### config.mk
export PLATFORM = asap7
export DESIGN_NAME = muldiv_unit
export DESIGN_NICKNAME = d
export VERILOG_FILES = /design/src/rtl/muldiv_unit.sv
export SDC_FILE = /design/constraint.sdc
export NUM_CORES = 1
export LEC_CHECK = 0
export BUFFER_PORTS_ARGS = -buffer_cell BUFx2_ASAP7_75t_R
export CAP_MARGIN = 20
export CORE_ASPECT_RATIO = 1.25
export CORE_MARGIN = 1
export CORE_UTILIZATION = 55
export CORNER = TC
export CTS_BUF_LIST = BUFx2_ASAP7_75t_R
export CTS_CLUSTER_DIAMETER = 10
export DETAILED_ROUTE_END_ITERATION = 6
export PLACE_DENSITY_LB_ADDON = 0.25
export SLEW_MARGIN = 40
export SYNTH_ARGS = -nofsm -noshare
export SYNTH_HDL_FRONTEND = slang
export SYNTH_SLANG_ARGS = --single-unit
### constraint.sdc
# times in ps, capacitances in fF
create_clock -name clock -period 440 [get_ports clock]
set_input_delay 88 -clock clock [delete_from_list [all_inputs] [get_ports clock]]
set_output_delay 88 -clock clock [all_outputs]
set_load 2 [all_outputs]
### src/rtl/muldiv_unit.sv
// -----------------------------------------------------------------------------
// muldiv_unit
//   Iterative RV32M multiply/divide unit that sits beside the single-cycle ALU.
//   Executes MUL, MULH, MULHSU, MULHU, DIV, DIVU, REM and REMU on XLEN-bit
//   operands. A normal op is accepted in IDLE, then runs XLEN CALC cycles
//   (shift-add multiply or restoring divide on operand magnitudes), one FIX
//   cycle (sign correction and half/quotient/remainder select), and waits in
//   DONE until the consumer takes the result. Divide-by-zero and signed
//   overflow skip CALC/FIX and go straight to DONE.
//
// Ports
//   clock      in   1           rising-edge clock
//   reset      in   1           synchronous, active-high
//   in_valid   in   1           op request
//   in_ready   out  1           unit can accept (IDLE)
//   Funct3     in   3           RV32M op select
//   op_a       in   XLEN        rs1 value
//   op_b       in   XLEN        rs2 value
//   in_rd      in   REG_ADDR_W  destination tag
//   flush      in   1           abort in-flight op, back to IDLE
//   out_valid  out  1           result available (DONE)
//   out_ready  in   1           consumer takes result
//   result     out  XLEN        product high/low half, quotient or remainder
//   out_rd     out  REG_ADDR_W  tag of result
//   busy       out  1           state != IDLE, stalls the core
// -----------------------------------------------------------------------------
module muldiv_unit #(
    parameter int XLEN       = 32,
    parameter int REG_ADDR_W = 5
) (
    input  logic                  clock,
    input  logic                  reset,
    input  logic                  in_valid,
    output logic                  in_ready,
    input  logic [2:0]            Funct3,
    input  logic [XLEN-1:0]       op_a,
    input  logic [XLEN-1:0]       op_b,
    input  logic [REG_ADDR_W-1:0] in_rd,
    input  logic                  flush,
    output logic                  out_valid,
    input  logic                  out_ready,
    output logic [XLEN-1:0]       result,
    output logic [REG_ADDR_W-1:0] out_rd,
    output logic                  busy
);

    localparam int CW = $clog2(XLEN);
    localparam logic [XLEN-1:0] MIN_VAL = {1'b1, {(XLEN-1){1'b0}}};

    localparam logic [2:0] F_MUL    = 3'b000;
    localparam logic [2:0] F_MULH   = 3'b001;
    localparam logic [2:0] F_MULHSU = 3'b010;
    localparam logic [2:0] F_DIV    = 3'b100;
    localparam logic [2:0] F_REM    = 3'b110;

    typedef enum logic [1:0] {IDLE, CALC, FIX, DONE} state_t;

    state_t              state, state_nx;
    logic [2:0]          fn;
    logic [XLEN-1:0]     a_abs, b_abs;
    logic [2*XLEN-1:0]   acc;
    logic                neg;
    logic [CW-1:0]       count;

    // ---------------- issue-side decode (only meaningful when accepting) -----
    logic            accept;
    logic            a_signed, b_signed, a_neg, b_neg, sign_in;
    logic [XLEN-1:0] a_mag, b_mag;
    logic            div_zero, overflow, special;
    logic [XLEN-1:0] special_val;

    // flush beats in_valid: a flushed request is never taken.
    assign accept   = in_valid && in_ready && !flush;

    assign a_signed = (Funct3 == F_MULH) || (Funct3 == F_MULHSU) ||
                      (Funct3 == F_DIV)  || (Funct3 == F_REM);
    assign b_signed = (Funct3 == F_MULH) || (Funct3 == F_DIV) || (Funct3 == F_REM);
    assign a_neg    = a_signed && op_a[XLEN-1];
    assign b_neg    = b_signed && op_b[XLEN-1];
    // MIN negates to itself, which is exactly its magnitude read as unsigned.
    assign a_mag    = a_neg ? -op_a : op_a;
    assign b_mag    = b_neg ? -op_b : op_b;
    // Remainder takes the dividend's sign; everything else takes a^b.
    assign sign_in  = (Funct3 == F_REM) ? a_neg : (a_neg ^ b_neg);

    assign div_zero = Funct3[2] && (op_b == '0);
    assign overflow = ((Funct3 == F_DIV) || (Funct3 == F_REM)) &&
                      (op_a == MIN_VAL) && (op_b == '1);
    assign special  = div_zero || overflow;

    always_comb begin
        // NOTE: every signal written here gets a default first so no path
        // leaves it unassigned and a latch can never be inferred.
        special_val = '0;
        if (div_zero)
            special_val = Funct3[1] ? op_a : '1;
        else if (overflow)
            special_val = Funct3[1] ? '0 : MIN_VAL;
    end

    // ---------------- one iteration of multiply / divide ---------------------
    // Multiply: acc = {partial product, remaining multiplier bits}; add a_abs
    // into the upper half when the LSB is set, then shift right one.
    logic [XLEN:0]     mul_sum;
    logic [2*XLEN-1:0] mul_nx;
    assign mul_sum = {1'b0, acc[2*XLEN-1:XLEN]} + (acc[0] ? {1'b0, a_abs} : '0);
    assign mul_nx  = {mul_sum, acc[XLEN-1:1]};

    // Restoring divide: acc = {remainder, dividend/quotient}. Shift left one;
    // the shifted-out remainder MSB means the trial value already exceeds the
    // divisor, so the X-bit difference is exact and no wider adder is needed.
    logic            div_top, div_ge;
    logic [XLEN-1:0] div_low, div_rem;
    logic [2*XLEN-1:0] div_nx;
    assign div_top = acc[2*XLEN-1];
    assign div_low = acc[2*XLEN-2:XLEN-1];
    assign div_ge  = div_top || (div_low >= b_abs);
    assign div_rem = div_ge ? (div_low - b_abs) : div_low;
    assign div_nx  = {div_rem, acc[XLEN-2:0], div_ge};

    // ---------------- FIX-stage sign correction and select -------------------
    logic [2*XLEN-1:0] prod_fix;
    logic [XLEN-1:0]   quo_fix, rem_fix, fix_val;
    assign prod_fix = neg ? -acc : acc;
    assign quo_fix  = neg ? -acc[XLEN-1:0] : acc[XLEN-1:0];
    assign rem_fix  = neg ? -acc[2*XLEN-1:XLEN] : acc[2*XLEN-1:XLEN];

    always_comb begin
        fix_val = '0;
        if (fn[2])
            fix_val = fn[1] ? rem_fix : quo_fix;
        else if (fn == F_MUL)
            fix_val = prod_fix[XLEN-1:0];
        else
            fix_val = prod_fix[2*XLEN-1:XLEN];
    end

    // ---------------- FSM next state ------------------------------------------
    always_comb begin
        state_nx = state;
        unique case (state)
            IDLE: if (accept)          state_nx = special ? DONE : CALC;
            CALC: if (count == '0)     state_nx = FIX;
            FIX:                       state_nx = DONE;
            DONE: if (out_ready)       state_nx = IDLE;
            default:                   state_nx = IDLE;
        endcase
        if (flush)
            state_nx = IDLE;
    end

    assign in_ready  = (state == IDLE);
    assign busy      = (state != IDLE);
    assign out_valid = (state == DONE);

    // ---------------- state and datapath registers ----------------------------
    always_ff @(posedge clock) begin
        // NOTE: sequential state uses non-blocking assignments only, so every
        // register samples the pre-edge values regardless of statement order.
        if (reset) begin
            // NOTE: the operand/accumulator registers are reset too; they are
            // few and a known value keeps the post-reset datapath deterministic.
            state  <= IDLE;
            fn     <= '0;
            a_abs  <= '0;
            b_abs  <= '0;
            acc    <= '0;
            neg    <= 1'b0;
            count  <= '0;
            result <= '0;
            out_rd <= '0;
        end else begin
            state <= state_nx;
            unique case (state)
                IDLE: begin
                    if (accept) begin
                        fn     <= Funct3;
                        out_rd <= in_rd;
                        if (special) begin
                            result <= special_val;
                        end else begin
                            a_abs <= a_mag;
                            b_abs <= b_mag;
                            neg   <= sign_in;
                            count <= CW'(XLEN - 1);
                            acc   <= Funct3[2] ? {{XLEN{1'b0}}, a_mag}
                                               : {{XLEN{1'b0}}, b_mag};
                        end
                    end
                end
                CALC: begin
                    acc   <= fn[2] ? div_nx : mul_nx;
                    count <= count - 1'b1;
                end
                FIX: begin
                    if (!flush)
                        result <= fix_val;
                end
                default: ;
            endcase
        end
    end

endmodule

# After elaboration in Yosys (flattened, before gate mapping)
# Cells that the tools add are included.
dict set report totals {
  memories 0
  reg_bits 176
  mem_bits_rw 0
  in_bits 77
  latchBits 0
  rom_bits 0
}
dict set report op_classes {
  magnitude_cmp 1
  div 0
  mux 32
  shift 0
  n_addsub 8
  bitwise 2
  n_reduce_logical 29
  mul 0
  eq_ne 15
}
# operator n
set op_table {}
lappend op_table {{$mux 32} 17}
lappend op_table {{$mux 64} 4}
lappend op_table {{$neg 32->32} 4}
lappend op_table {{$pmux 64 s2} 1}
lappend op_table {{$eq 32x32->1 const B} 2}
lappend op_table {{$neg 64->64} 1}
lappend op_table {{$pmux 32 s2} 1}
lappend op_table {{$add 32x32->33} 1}
lappend op_table {{$ge 32x32->1} 1}
lappend op_table {{$logic_not 32->1} 1}
lappend op_table {{$sub 32x32->32} 1}
lappend op_table {{$mux 5} 2}
lappend op_table {{$pmux 5 s2} 1}
lappend op_table {{$reduce_and 3->1} 3}
lappend op_table {{$logic_or 1x1->1} 8}
lappend op_table {{$mux 2} 4}
lappend op_table {{$pmux 2 s4} 1}
lappend op_table {{$logic_and 1x1->1} 7}
lappend op_table {{$eq 3x3->1 const B} 2}
lappend op_table {{$ne 2x1->1 const B} 3}
lappend op_table {{$ne 2x2->1 const B} 3}
lappend op_table {{$reduce_bool 2->1} 3}
lappend op_table {{$logic_not 5->1} 1}
lappend op_table {{$sub 5x1->5 const B} 1}
lappend op_table {{13 further kinds} 14}

# Logic depth before layout (Yosys ltp)
# Gate-level depths: netlist of the first run.
dict set report depth {
  depth_word 10
  ltp_mapped 14
}

# Worst setup path after synthesis of the first run
# No wires, ideal clock.
dict set report synth_path {
  kind {input to register}
  from {in op_b[4]}
  to {reg acc[55]}
  setup_slack_ps -40.0
  path_buffers 3
  arrival_ps 458.4
  stages 11
  path_cell_list {OR5x1 OR5x1 BUFx3 OR3x1 OR3x1 OA21x2 AO21x1 BUFx6f BUFx4f OA22x2 AOI21x1}
}
dict set report synth_via {
  elab_chain_len 5
  elab_cells_between_ends 7
  classes_between {eq/ne (2); reduce/logical (5)}
}
# item line
set synth_lines {}
lappend synth_lines {{start: declaration} 37} ;# input logic [XLEN-1:0] op_b,
lappend synth_lines {{$eq 32x32->1 or $logic_not 32->1 (tied branches)} {88, 86}}
lappend synth_lines {{$logic_and 1x1->1, on equally long branches} {88, 86}}
lappend synth_lines {{$logic_or 1x1->1 (*)} 89} ;# assign special = div_zero || overflow;
lappend synth_lines {{$ne 2x2->1 (no source line) (*)} n/a}
lappend synth_lines {{$reduce_and 3->1 (no source line) (*)} n/a}
lappend synth_lines {{end signal: assignment} 186} ;# acc <= Funct3[2] ? {{XLEN{1'b0}}, a_mag}
lappend synth_lines {{end signal: assignment} 192} ;# acc <= fn[2] ? div_nx : mul_nx;
lappend synth_lines {{end: declaration} 61} ;# logic [2*XLEN-1:0] acc;
# Every way passes the cells marked *; elsewhere a longest branch is shown, timed or not.
# A chain may end at the register's enable or synchronous reset.

# Worst setup path after layout of the first run
dict set report layout_path {
  from {reg acc[0]}
  to {reg acc[60]}
}
dict set report layout_via {
  elab_chain_len 4
}
# item line
set layout_lines {}
lappend layout_lines {{$mux 32} 106} ;# assign mul_sum = {1'b0, acc[2*XLEN-1:XLEN]} + (acc[0] ? {1'b0, a_abs} : '0);
lappend layout_lines {{$add 32x32->33} 106}
lappend layout_lines {{$mux 64} 192}
lappend layout_lines {{$pmux 64 s2} 174} ;# unique case (state)
# Every way passes these cells.

==> results of run 1 <==
==> through the flow <==
step,cells,setup TNS (ps),utilization
after detailed placement,3011,-5733,0.6219
after floorplan,2537,-2624,-
final,3061,-257.4,0.6330
after CTS,3053,-132.7,0.6305
after global placement,3011,-5116,0.6219
after global routing,3061,-437.6,0.6330
==> final cells by class <==
cell class	instances	area, µm²	share of cell area
multi-input combinational	1964	220.5	0.6584
sequential	176	51.41	0.1535
timing repair buffer	511	45.96	0.1372
inverter	189	8.325	0.02486
tap	190	5.540	0.01654
clock inverter	14	1.954	0.005833
clock buffer	17	1.239	0.003700
==> where the power goes <==
part	internal, W	switching, W
combinational	0.000365	0.000350
sequential	0.000508	0.0000313
clock	0.0000580	0.000194
==> critical path, delay by kind of cell (launching register included) <==
kind,cells,cell delay (ps)
simple gates,2,81
compound gates,8,247
buf+inv,1,29
flops,1,86
==> layout by cell type, fill, tap and decap left out, types with 42 or more instances in the layout <==
cell      instances
XNOR2x2         251
AND2x2          134
OR3x1           126
BUFx3           344
AO21x1          188
AND3x1          123
OR2x2            91
AND4x1           50
BUFx2           133
OA211x2         233
BUFx6f           47
OR4x1            42
INVx1           186
NAND2x1         140
DFFHQNx1        171
NOR2x1           72
OA21x2          149
==> sequential cells by signal (all words and copies together) (netlist names) <==
name / count
acc: 64
a_abs: 32
b_abs: 32
result: 32
count: 5
out_rd: 5
fn: 3
state: 2
neg: 1
==> metal layers <==
layer	vias to the layer above	wire length, µm
M4	268	1136
M1	9726	-
M7	-	43
M5	6	522
M2	14370	2795
M3	2100	4795
M6	6	3
==> worst max path at each step <==
| stage | start | to | slack (ps) |
|---|---|---|---|
| floorplan | op_b[0] | acc[11]$_SDFFE_PP0P_ | -30 |
| global placement | op_b[0] | acc[26]$_SDFFE_PP0P_ | -52 |
| detailed placement | op_b[0] | acc[26]$_SDFFE_PP0P_ | -54 |
| CTS | acc[0]$_SDFFE_PP0P_ | acc[56]$_SDFFE_PP0P_ | -19 |
| global route | acc[0]$_SDFFE_PP0P_ | acc[60]$_SDFFE_PP0P_ | -27 |
| finish | acc[0]$_SDFFE_PP0P_ | acc[60]$_SDFFE_PP0P_ | -24 |
==> kinds of logic after synthesis <==
logic type,share of synthesized area
and+or+nand+nor,0.2693
adders and majority gates,0.01454
buffers and inverters,0.08083
AOI/OAI and AO/OA,0.3056
xor gates and xnor gates,0.1550
DFF,0.1747
==> what timing repair did <==
action                                  4_1_cts  5_1_grt
gates resized for setup                       8       16
endpoints found under the setup margin       19       33
pin swaps                                    25        8
setup buffers                                11        8
==> synth_stat cells, types with 6 or more instances <==
library cell | n | share of area
AO22x1 | 21 | 0.0094
OR4x1 | 42 | 0.015
AND2x2 | 138 | 0.041
XNOR2x2 | 251 | 0.14
OAI21x1 | 28 | 0.011
AO211x2 | 7 | 0.0056
NAND2x1 | 161 | 0.048
XOR2x2 | 33 | 0.018
BUFx2 | 196 | 0.049
OA21x2 | 149 | 0.052
OA211x2 | 233 | 0.092
OA222x2 | 8 | 0.0048
OR2x2 | 91 | 0.027
OR3x1 | 126 | 0.038
NOR2x1 | 73 | 0.022
AOI21x1 | 40 | 0.016
DFFHQNx1 | 176 | 0.17
AO21x1 | 189 | 0.056
MAJx2 | 31 | 0.014
AND4x1 | 53 | 0.018
AO32x1 | 23 | 0.0091
AND5x1 | 19 | 0.0075
OA31x2 | 6 | 0.0045
BUFx3 | 9 | 0.0027
AO221x1 | 32 | 0.016
AO31x2 | 6 | 0.0048
AOI211x1 | 13 | 0.0077
INVx1 | 189 | 0.028
OR5x1 | 25 | 0.0099
OA22x2 | 13 | 0.0065
AND3x1 | 123 | 0.037
==> results.sh, run 1 <==
export IMPL_grt_pass1_wl_mm=13.40
export IMPL_routed_via_count=26480
export IMPL_crit_path_start_kind="flop"
export IMPL_synth_area_um2=293.8
export IMPL_worst_r2r_startpoint="acc[0]$_SDFFE_PP0P_"
export IMPL_yosysWarnings=1
export IMPL_min_period_ps=463.6
export IMPL_cts_made_buffers=17
export IMPL_firstDrtPassIters=4
export IMPL_use_m3=0.3780
export IMPL_clockRootBuffer="BUFx2"
export IMPL_worst_slew_pin_slew_ps=152.7
export IMPL_grt_pass1_vias=23480
export IMPL_status="finished with violations"
export IMPL_leakage_nw=362.5
export IMPL_drc=0
export IMPL_ant_nets=0
export IMPL_violations="negative setup slack"
export IMPL_cts_tree="done"
export IMPL_synth_net_count=2615
export IMPL_holdCritStartpoint="flush"
export IMPL_whs_endpoint="state[0]$_SDFFE_PP0P_"
export IMPL_dp_hpwl_mm=7.631
export IMPL_nFillCells=2834
export IMPL_use_m4=0.03876
export IMPL_hold_viol=0
export IMPL_clk_latency_ps=101
export IMPL_arrival_ps=549
export IMPL_rr_worst_depth=11
export IMPL_maxSlewViolCount=0
export IMPL_start_util=0.5554
export IMPL_rsz0062_at_grt="yes"
export IMPL_clock_skew_ps=13.29
export IMPL_rows=95
export IMPL_wire_per_inst_um=3.037
export IMPL_fp_dieW_um=22.67
export IMPL_viasPerCell=8.649
export IMPL_worstSetupPathType="flop to flop"
export IMPL_reg2reg_slack_ps=-24
export IMPL_yosys_most_used_dff="DFFHQNx1"
export IMPL_routed_wl_mm=9.297
export IMPL_finalCritPeriodShare=1.054
export IMPL_core_um2=529.1
export IMPL_clock_path_buffers=2
export IMPL_hold_depth=3
export IMPL_power_per_cell_area_mw_per_mm2=4501
export IMPL_clkTransAtPathRegs_ps=60
export IMPL_port_buffers=116
export IMPL_syn_mean_instance_area_um2=0.1158
export IMPL_io_pins=117
export IMPL_clock_fmax_mhz=2157
export IMPL_stdcell_area_um2=334.9
export IMPL_crit_chain="BUFx6f, OA21x2, OR4x1, OA211x2, OA31x2, OA211x2, OR3x1, AO221x1, AOI211x1, AO21x1, OA31x2"
export IMPL_globalRoutem2Util=0.3493
export IMPL_drive_above_1_share=0.5413
export IMPL_drt_first_iter_violations=647
export IMPL_postPlaceCellArea_um2=329.0
export IMPL_ys_seq_area_frac=0.1747
export IMPL_r2r_end="acc[60]$_SDFFE_PP0P_"
export IMPL_track_usage=0.1729
export IMPL_numClockSinks=176
export IMPL_worstPathRequired_ps=525
export IMPL_hp_class="primary input to flop"
export IMPL_cp_end_kind="flop"
export IMPL_routabilityCongestion=0.6477
export IMPL_setup_ws_ps=-23.56
export IMPL_gr_total_overflow=0
export IMPL_power_total_w=0.001508
export IMPL_critPathMaxStageDelay_ps=86
export IMPL_hold_buffers=0
export IMPL_setup_violations=24
export IMPL_synth_distinct_cells=46
export IMPL_grt_max_degree=70
export IMPL_maxCapViolCount=0
export IMPL_relSlewSlack=0.5229
export IMPL_final_nets=2937
export IMPL_die_area_um2=631.2
export IMPL_irDropWorstVdd_v=0.001734
export IMPL_antenna_cells=0
export IMPL_htree_levels=4
export IMPL_postSynth_asyncResetShare=0
export IMPL_die_y_um=27.84
export IMPL_netlist_instances=2537
export IMPL_critPathMaxFanout=8
export IMPL_synth_ff_latch_count=176
export IMPL_worst_path_max_delay_cell="DFFHQNx3"
export IMPL_busiest_layer="M3"
export IMPL_place_ws_ps=-54.03
export IMPL_area_delta_synth_final_pct=13.99
export IMPL_holdWs_ps=7.856
(Power assumes the default switching activity.)
==> run 2: changes to the inputs <==
--- a/config.mk
+++ b/config.mk
@@ -15,6 +15,7 @@
 export CTS_CLUSTER_DIAMETER = 10
 export DETAILED_ROUTE_END_ITERATION = 6
 export PLACE_DENSITY_LB_ADDON = 0.25
+export RECOVER_POWER = 100
 export SLEW_MARGIN = 40
 export SYNTH_ARGS = -nofsm -noshare
 export SYNTH_HDL_FRONTEND = slang
==> run 2 against run 1 <==
  * The flow still finishes with violations (negative setup slack)
  * Sequential power hardly changed
  * Critical path depth is 1 lower
  * Sequential share of layout area is 0.077 points higher
  * Register-to-register slack better by 3 ps
  * Non-clock buffer count stayed put
==> results.sh, run 2 (synthesized netlist as in run 1, its figures left out) <==
export IMPL_postPlaceCellArea_um2=329.0
export IMPL_cts_made_buffers=17
export IMPL_finalCritPeriodShare=1.046
export IMPL_port_buffers=116
export IMPL_regMostFlops="acc"
export IMPL_grt_pass1_vias=23480
export IMPL_layout_commonest_cell="BUFx3"
export IMPL_area_delta_synth_final_pct=13.39
export IMPL_antenna_cells=0
export IMPL_clock_path_buffers=2
export IMPL_routabilityCongestion=0.6477
export IMPL_die_area_um2=631.2
export IMPL_worstPathRequired_ps=537
export IMPL_grt_max_degree=70
export IMPL_violations="negative setup slack"
export IMPL_hp_class="primary input to flop"
export IMPL_rsz0062_at_grt="yes"
export IMPL_gr_total_overflow=0
export IMPL_crit_path_start_kind="flop"
export IMPL_power_total_w=0.001499
export IMPL_viasPerCell=8.736
export IMPL_hold_depth=3
export IMPL_clockRootBuffer="BUFx2"
export IMPL_grt_pass1_wl_mm=13.40
export IMPL_worst_slew_pin_slew_ps=161.2
export IMPL_numClockSinks=176
export IMPL_stdcell_area_um2=333.2
export IMPL_setup_ws_ps=-20.16
export IMPL_fp_dieW_um=22.67
export IMPL_power_per_cell_area_mw_per_mm2=4500
export IMPL_leakage_nw=358.5
export IMPL_rows=95
export IMPL_cts_tree="done"
export IMPL_hold_viol=0
export IMPL_nFillCells=2858
export IMPL_status="finished with violations"
export IMPL_critPathMaxFanout=11
export IMPL_ant_nets=0
export IMPL_die_y_um=27.84
export IMPL_clk_latency_ps=99
export IMPL_setup_violations=34
export IMPL_io_pins=117
export IMPL_min_period_ps=460.2
export IMPL_fin_cells=3061
export IMPL_dp_hpwl_mm=7.631
export IMPL_drive_above_1_share=0.5395
export IMPL_drc=0
export IMPL_core_um2=529.1
export IMPL_worstSetupPathType="flop to flop"
export IMPL_start_util=0.5554
export IMPL_postLayoutCoreUtil=0.6297
export IMPL_wire_per_inst_um=3.041
export IMPL_maxCapViolCount=0
export IMPL_track_usage=0.1729
export IMPL_firstDrtPassIters=4
export IMPL_clock_fmax_mhz=2173
export IMPL_maxSlewViolCount=0
export IMPL_drt_first_iter_violations=675
export IMPL_clock_skew_ps=12.12
export IMPL_largest_reg_flops=64
export IMPL_arrival_ps=557
export IMPL_dp_cells=3011
export IMPL_relSlewSlack=0.4963
export IMPL_mostFrequentLayoutCells="329 x BUFx3, 251 x XNOR2x2, 233 x OA211x2, 189 x AO21x1, 186 x INVx1"
export IMPL_hold_buffers=0
export IMPL_routed_wl_mm=9.310
export IMPL_final_setup_tns_ps=-368.3
export IMPL_clkTransAtPathRegs_ps=58
export IMPL_htree_levels=4
export IMPL_final_nets=2937
export IMPL_cp_end_kind="flop"
export IMPL_irDropWorstVdd_v=0.001736
export IMPL_rr_worst_depth=10
export IMPL_routed_via_count=26740
==> run 2: timing repair <==
action / 4_1_cts / 5_1_grt
endpoints found under the hold margin: 0 / 0
pin swaps: 25 / 8
endpoints found under the setup margin: 19 / 33
setup buffers: 11 / 8
resized for setup: 8 / 16
==> run 2: worst paths after layout <==
kind	slack (ps)	start	end
worst max-delay path	-20	acc[0]$_SDFFE_PP0P_	result[9]$_SDFFE_PP0P_
worst min-delay path	10	flush	state[0]$_SDFFE_PP0P_
worst max register to register	-20	acc[0]$_SDFFE_PP0P_	result[9]$_SDFFE_PP0P_
worst min register to register	60	result[18]$_SDFFE_PP0P_	result[18]$_SDFFE_PP0P_
==> run 2: metrics by stage <==
step                      setup slack (ps)  hold slack, ps
after floorplan                     -29.76           56.38
after global placement              -52.49           60.55
after detailed placement            -54.03           59.30
after CTS                           -19.22           5.954
after global routing                -27.17           1.763
final                               -20.16           9.931
==> run 2: layout make-up <==
class | instances | area (µm²) | share of cell area
Clock inverter | 14 | 1.954 | 0.005864
Timing Repair Buffer | 511 | 44.64 | 0.1340
Clock buffer | 17 | 1.239 | 0.003720
Inverter | 189 | 8.325 | 0.02499
Sequential cell | 176 | 51.39 | 0.1543
Multi-Input combinational cell | 1964 | 220.1 | 0.6606
Tap cell | 190 | 5.540 | 0.01663
==> run 2: routing by layer <==
layer	global-route usage	routed length, µm	part of all wire
M2	0.3493	2802	0.30
M3	0.3780	4814	0.52
M6	0.0007927	5	0.00054
M4	0.03876	1133	0.12
M5	0.06512	511	0.055
M7	0.006944	43	0.0046
==> run 2: worst max-delay path: stages (launching register included) <==
cell	delay, ps
DFFHQNx3	79
AND4x1	39
AND4x1	43
BUFx2	41
AND3x1	43
AO21x1	43
AND2x2	31
XNOR2x2	35
OA21x2	29
OR4x1	36
OA211x2	36
==> run 2: power by group <==
group / switching [W] / internal, W / total [W]
logic: 0.000349 / 0.000360 / 0.000709
registers: 0.0000313 / 0.000508 / 0.000539
clock network: 0.000194 / 0.0000580 / 0.000252
==> run 3: changes to the inputs <==
--- a/config.mk
+++ b/config.mk
@@ -9,7 +9,7 @@
 export CAP_MARGIN = 20
 export CORE_ASPECT_RATIO = 1.25
 export CORE_MARGIN = 1
-export CORE_UTILIZATION = 55
+export CORE_UTILIZATION = 58
 export CORNER = TC
 export CTS_BUF_LIST = BUFx2_ASAP7_75t_R
 export CTS_CLUSTER_DIAMETER = 10
==> run 3 against run 2 <==
  * The flow still finishes with violations (negative setup slack)
  * Non-clock buffer count shrank 39
  * Cell count shrank 1.5%
  * Hold slack gained 9.3 ps
  * Critical endpoint is now result[10]$_SDFFE_PP0P_
  * Highest routed layer is now M5
==> results.sh, run 3 (synthesized netlist as in run 1, its figures left out) <==
export IMPL_status="finished with violations"
export IMPL_violations="negative setup slack"
export IMPL_worstPathRequired_ps=533
export IMPL_core_um2=499.0
export IMPL_critPathMaxFanout=6
export IMPL_hold_depth=3
export IMPL_worstPathBufferInverterCount=3
export IMPL_power_per_cell_area_mw_per_mm2=4456
export IMPL_htree_levels=4
export IMPL_start_util=0.5889
export IMPL_multiInputGateArea_um2=220.6
export IMPL_clockRootBuffer="BUFx2"
export IMPL_wire_per_inst_um=2.962
export IMPL_power_total_w=0.001471
export IMPL_fp_dieW_um=22.13
export IMPL_clock_path_buffers=2
export IMPL_die_y_um=27.17
export IMPL_port_buffers=116
export IMPL_regMostFlops="acc"
export IMPL_path_common_cell="OA211x2"
export IMPL_layout_commonest_cell="BUFx3"
export IMPL_irDropWorstVdd_v=0.001909
export IMPL_cts_tree="done"
export IMPL_viasPerCell=8.859
export IMPL_routed_wl_mm=8.934
export IMPL_crit_chain="BUFx3, AND4x1, AND4x2, BUFx6f, AND5x2, AO21x1, OA21x2, OA211x2, INVx1, OA211x2, OR4x1, OA211x2"
export IMPL_clk_latency_ps=97
export IMPL_holdCritStartpoint="flush"
export IMPL_largest_reg_flops=64
export IMPL_min_period_ps=456.7
export IMPL_numClockSinks=176
export IMPL_track_usage=0.1724
export IMPL_setup_violations=33
export IMPL_clock_fmax_mhz=2190
export IMPL_r2r_end="result[10]$_SDFFE_PP0P_"
export IMPL_worst_slew_pin_slew_ps=203.4
export IMPL_cp_end_kind="flop"
export IMPL_grt_pass1_vias=23410
export IMPL_antenna_cells=0
export IMPL_leakage_nw=353.4
export IMPL_arrival_ps=550
export IMPL_drt_first_iter_violations=617
export IMPL_clock_skew_ps=9.180
export IMPL_firstDrtPassIters=5
export IMPL_maxCapViolCount=0
export IMPL_cts_made_buffers=17
export IMPL_dp_hpwl_mm=7.257
export IMPL_final_nets=2899
export IMPL_worst_r2r_startpoint="acc[0]$_SDFFE_PP0P_"
export IMPL_reg2reg_slack_ps=-17
export IMPL_maxSlewViolCount=0
export IMPL_die_area_um2=601.2
export IMPL_worstSetupPathType="flop to flop"
export IMPL_holdWs_ps=19.22
export IMPL_rsz0062_at_grt="yes"
export IMPL_grt_pass1_wl_mm=12.87
export IMPL_hold_buffers=0
export IMPL_drc=0
export IMPL_critPathMaxStageDelay_ps=76
export IMPL_finalCritPeriodShare=1.038
export IMPL_rows=92
export IMPL_rr_worst_depth=12
export IMPL_seq_area_um2=51.50
export IMPL_nFillCells=2697
export IMPL_crit_path_start_kind="flop"
export IMPL_whs_endpoint="state[0]$_SDFFE_PP0P_"
export IMPL_critPathTopFamily="compound AO/OA/AOI/OAI gates"
export IMPL_grt_max_degree=97
export IMPL_relSlewSlack=0.3644
export IMPL_mostFrequentLayoutCells="300 x BUFx3, 251 x XNOR2x2, 233 x OA211x2, 185 x INVx1, 184 x AO21x1"
export IMPL_worst_path_max_delay_cell="DFFHQNx3"
export IMPL_drive_above_1_share=0.5385
export IMPL_gr_total_overflow=0
export IMPL_io_pins=117
export IMPL_hp_class="primary input to flop"
export IMPL_setup_ws_ps=-16.71
export IMPL_area_delta_synth_final_pct=12.30
export IMPL_clkTransAtPathRegs_ps=45
export IMPL_hold_viol=0
export IMPL_routabilityCongestion=0.6766
export IMPL_routed_via_count=26720
export IMPL_ant_nets=0
-- run 3: cell types whose count changed in the layout (fill, tap and decap cells not counted), sizes merged --
cell / change
NAND2: +1
CKINVDC: -3
BUF: -38
INV: +1
-- run 3: worst max path at each step --
stage | from | cells after the start | endpoint
2_1_floorplan | op_b[0] | 11 | acc[11]$_SDFFE_PP0P_
3_3_place_gp | op_a[1] | 11 | acc[4]$_SDFFE_PP0P_
3_5_place_dp | op_a[1] | 11 | acc[3]$_SDFFE_PP0P_
4_1_cts | acc[0]$_SDFFE_PP0P_ | 13 | acc[49]$_SDFFE_PP0P_
5_1_grt | acc[0]$_SDFFE_PP0P_ | 12 | result[10]$_SDFFE_PP0P_
6_report | acc[0]$_SDFFE_PP0P_ | 12 | result[10]$_SDFFE_PP0P_
-- run 3: power by group --
| part | total [W] | switching (W) | internal [W] | leakage [nW] |
|---|---|---|---|---|
| logic | 0.000705 | 0.000347 | 0.000358 | 311 |
| registers | 0.000540 | 0.0000320 | 0.000508 | 39.9 |
| clock network | 0.000225 | 0.000173 | 0.0000525 | 2.23 |
-- run 3: through the flow --
step / std cells / setup WS (ps) / instance area [µm²] / setup TNS, ps / util
4_1_cts: 3001 / -12.34 / 329.2 / -51.83 / 0.6597
3_5_place_dp: 2966 / -62.58 / 325.6 / -7441 / 0.6526
5_1_grt: 3016 / -16.52 / 330.0 / -174.4 / 0.6613
2_1_floorplan: 2537 / -29.76 / 295.8 / -2624 / -
3_3_place_gp: 2966 / -58.85 / 325.6 / -6897 / 0.6526
6_report: 3016 / -16.71 / 330.0 / -170.7 / 0.6613
-- run 3: worst reg2reg max path: cells and delay by family (launching register included) --
family | cells | stage delay (ps)
AO/OA/AOI/OAI | 5 | 169
AND/OR/NAND/NOR | 4 | 159
flip-flops | 1 | 76
buffers and inverters | 3 | 52
-- run 3: what timing repair did --
item                       CTS  global route
setup buffers                5            11
pin swaps                    4            10
setup endpoints to repair   30            31
cloned                       0             4
resized for setup           16            23
-- run 3: cell type report --
type / count / share of cell area
tap: 184 / 0.01626
multi-input combinational: 1965 / 0.6686
sequential: 176 / 0.1561
timing repair buffer: 472 / 0.1270
clock buffer: 18 / 0.003976
clock inverter: 12 / 0.002784
inverter: 189 / 0.02527
-- run 3: layer usage --
layer | global-route usage | routed length [µm] | vias up
M7 | 0 | 0 | -
M1 | - | - | 9650
M5 | 0.05889 | 460 | 0
M6 | 0 | 0 | 0
M2 | 0.3510 | 2698 | 14450
M4 | 0.03673 | 1117 | 283
M3 | 0.3844 | 4658 | 2339
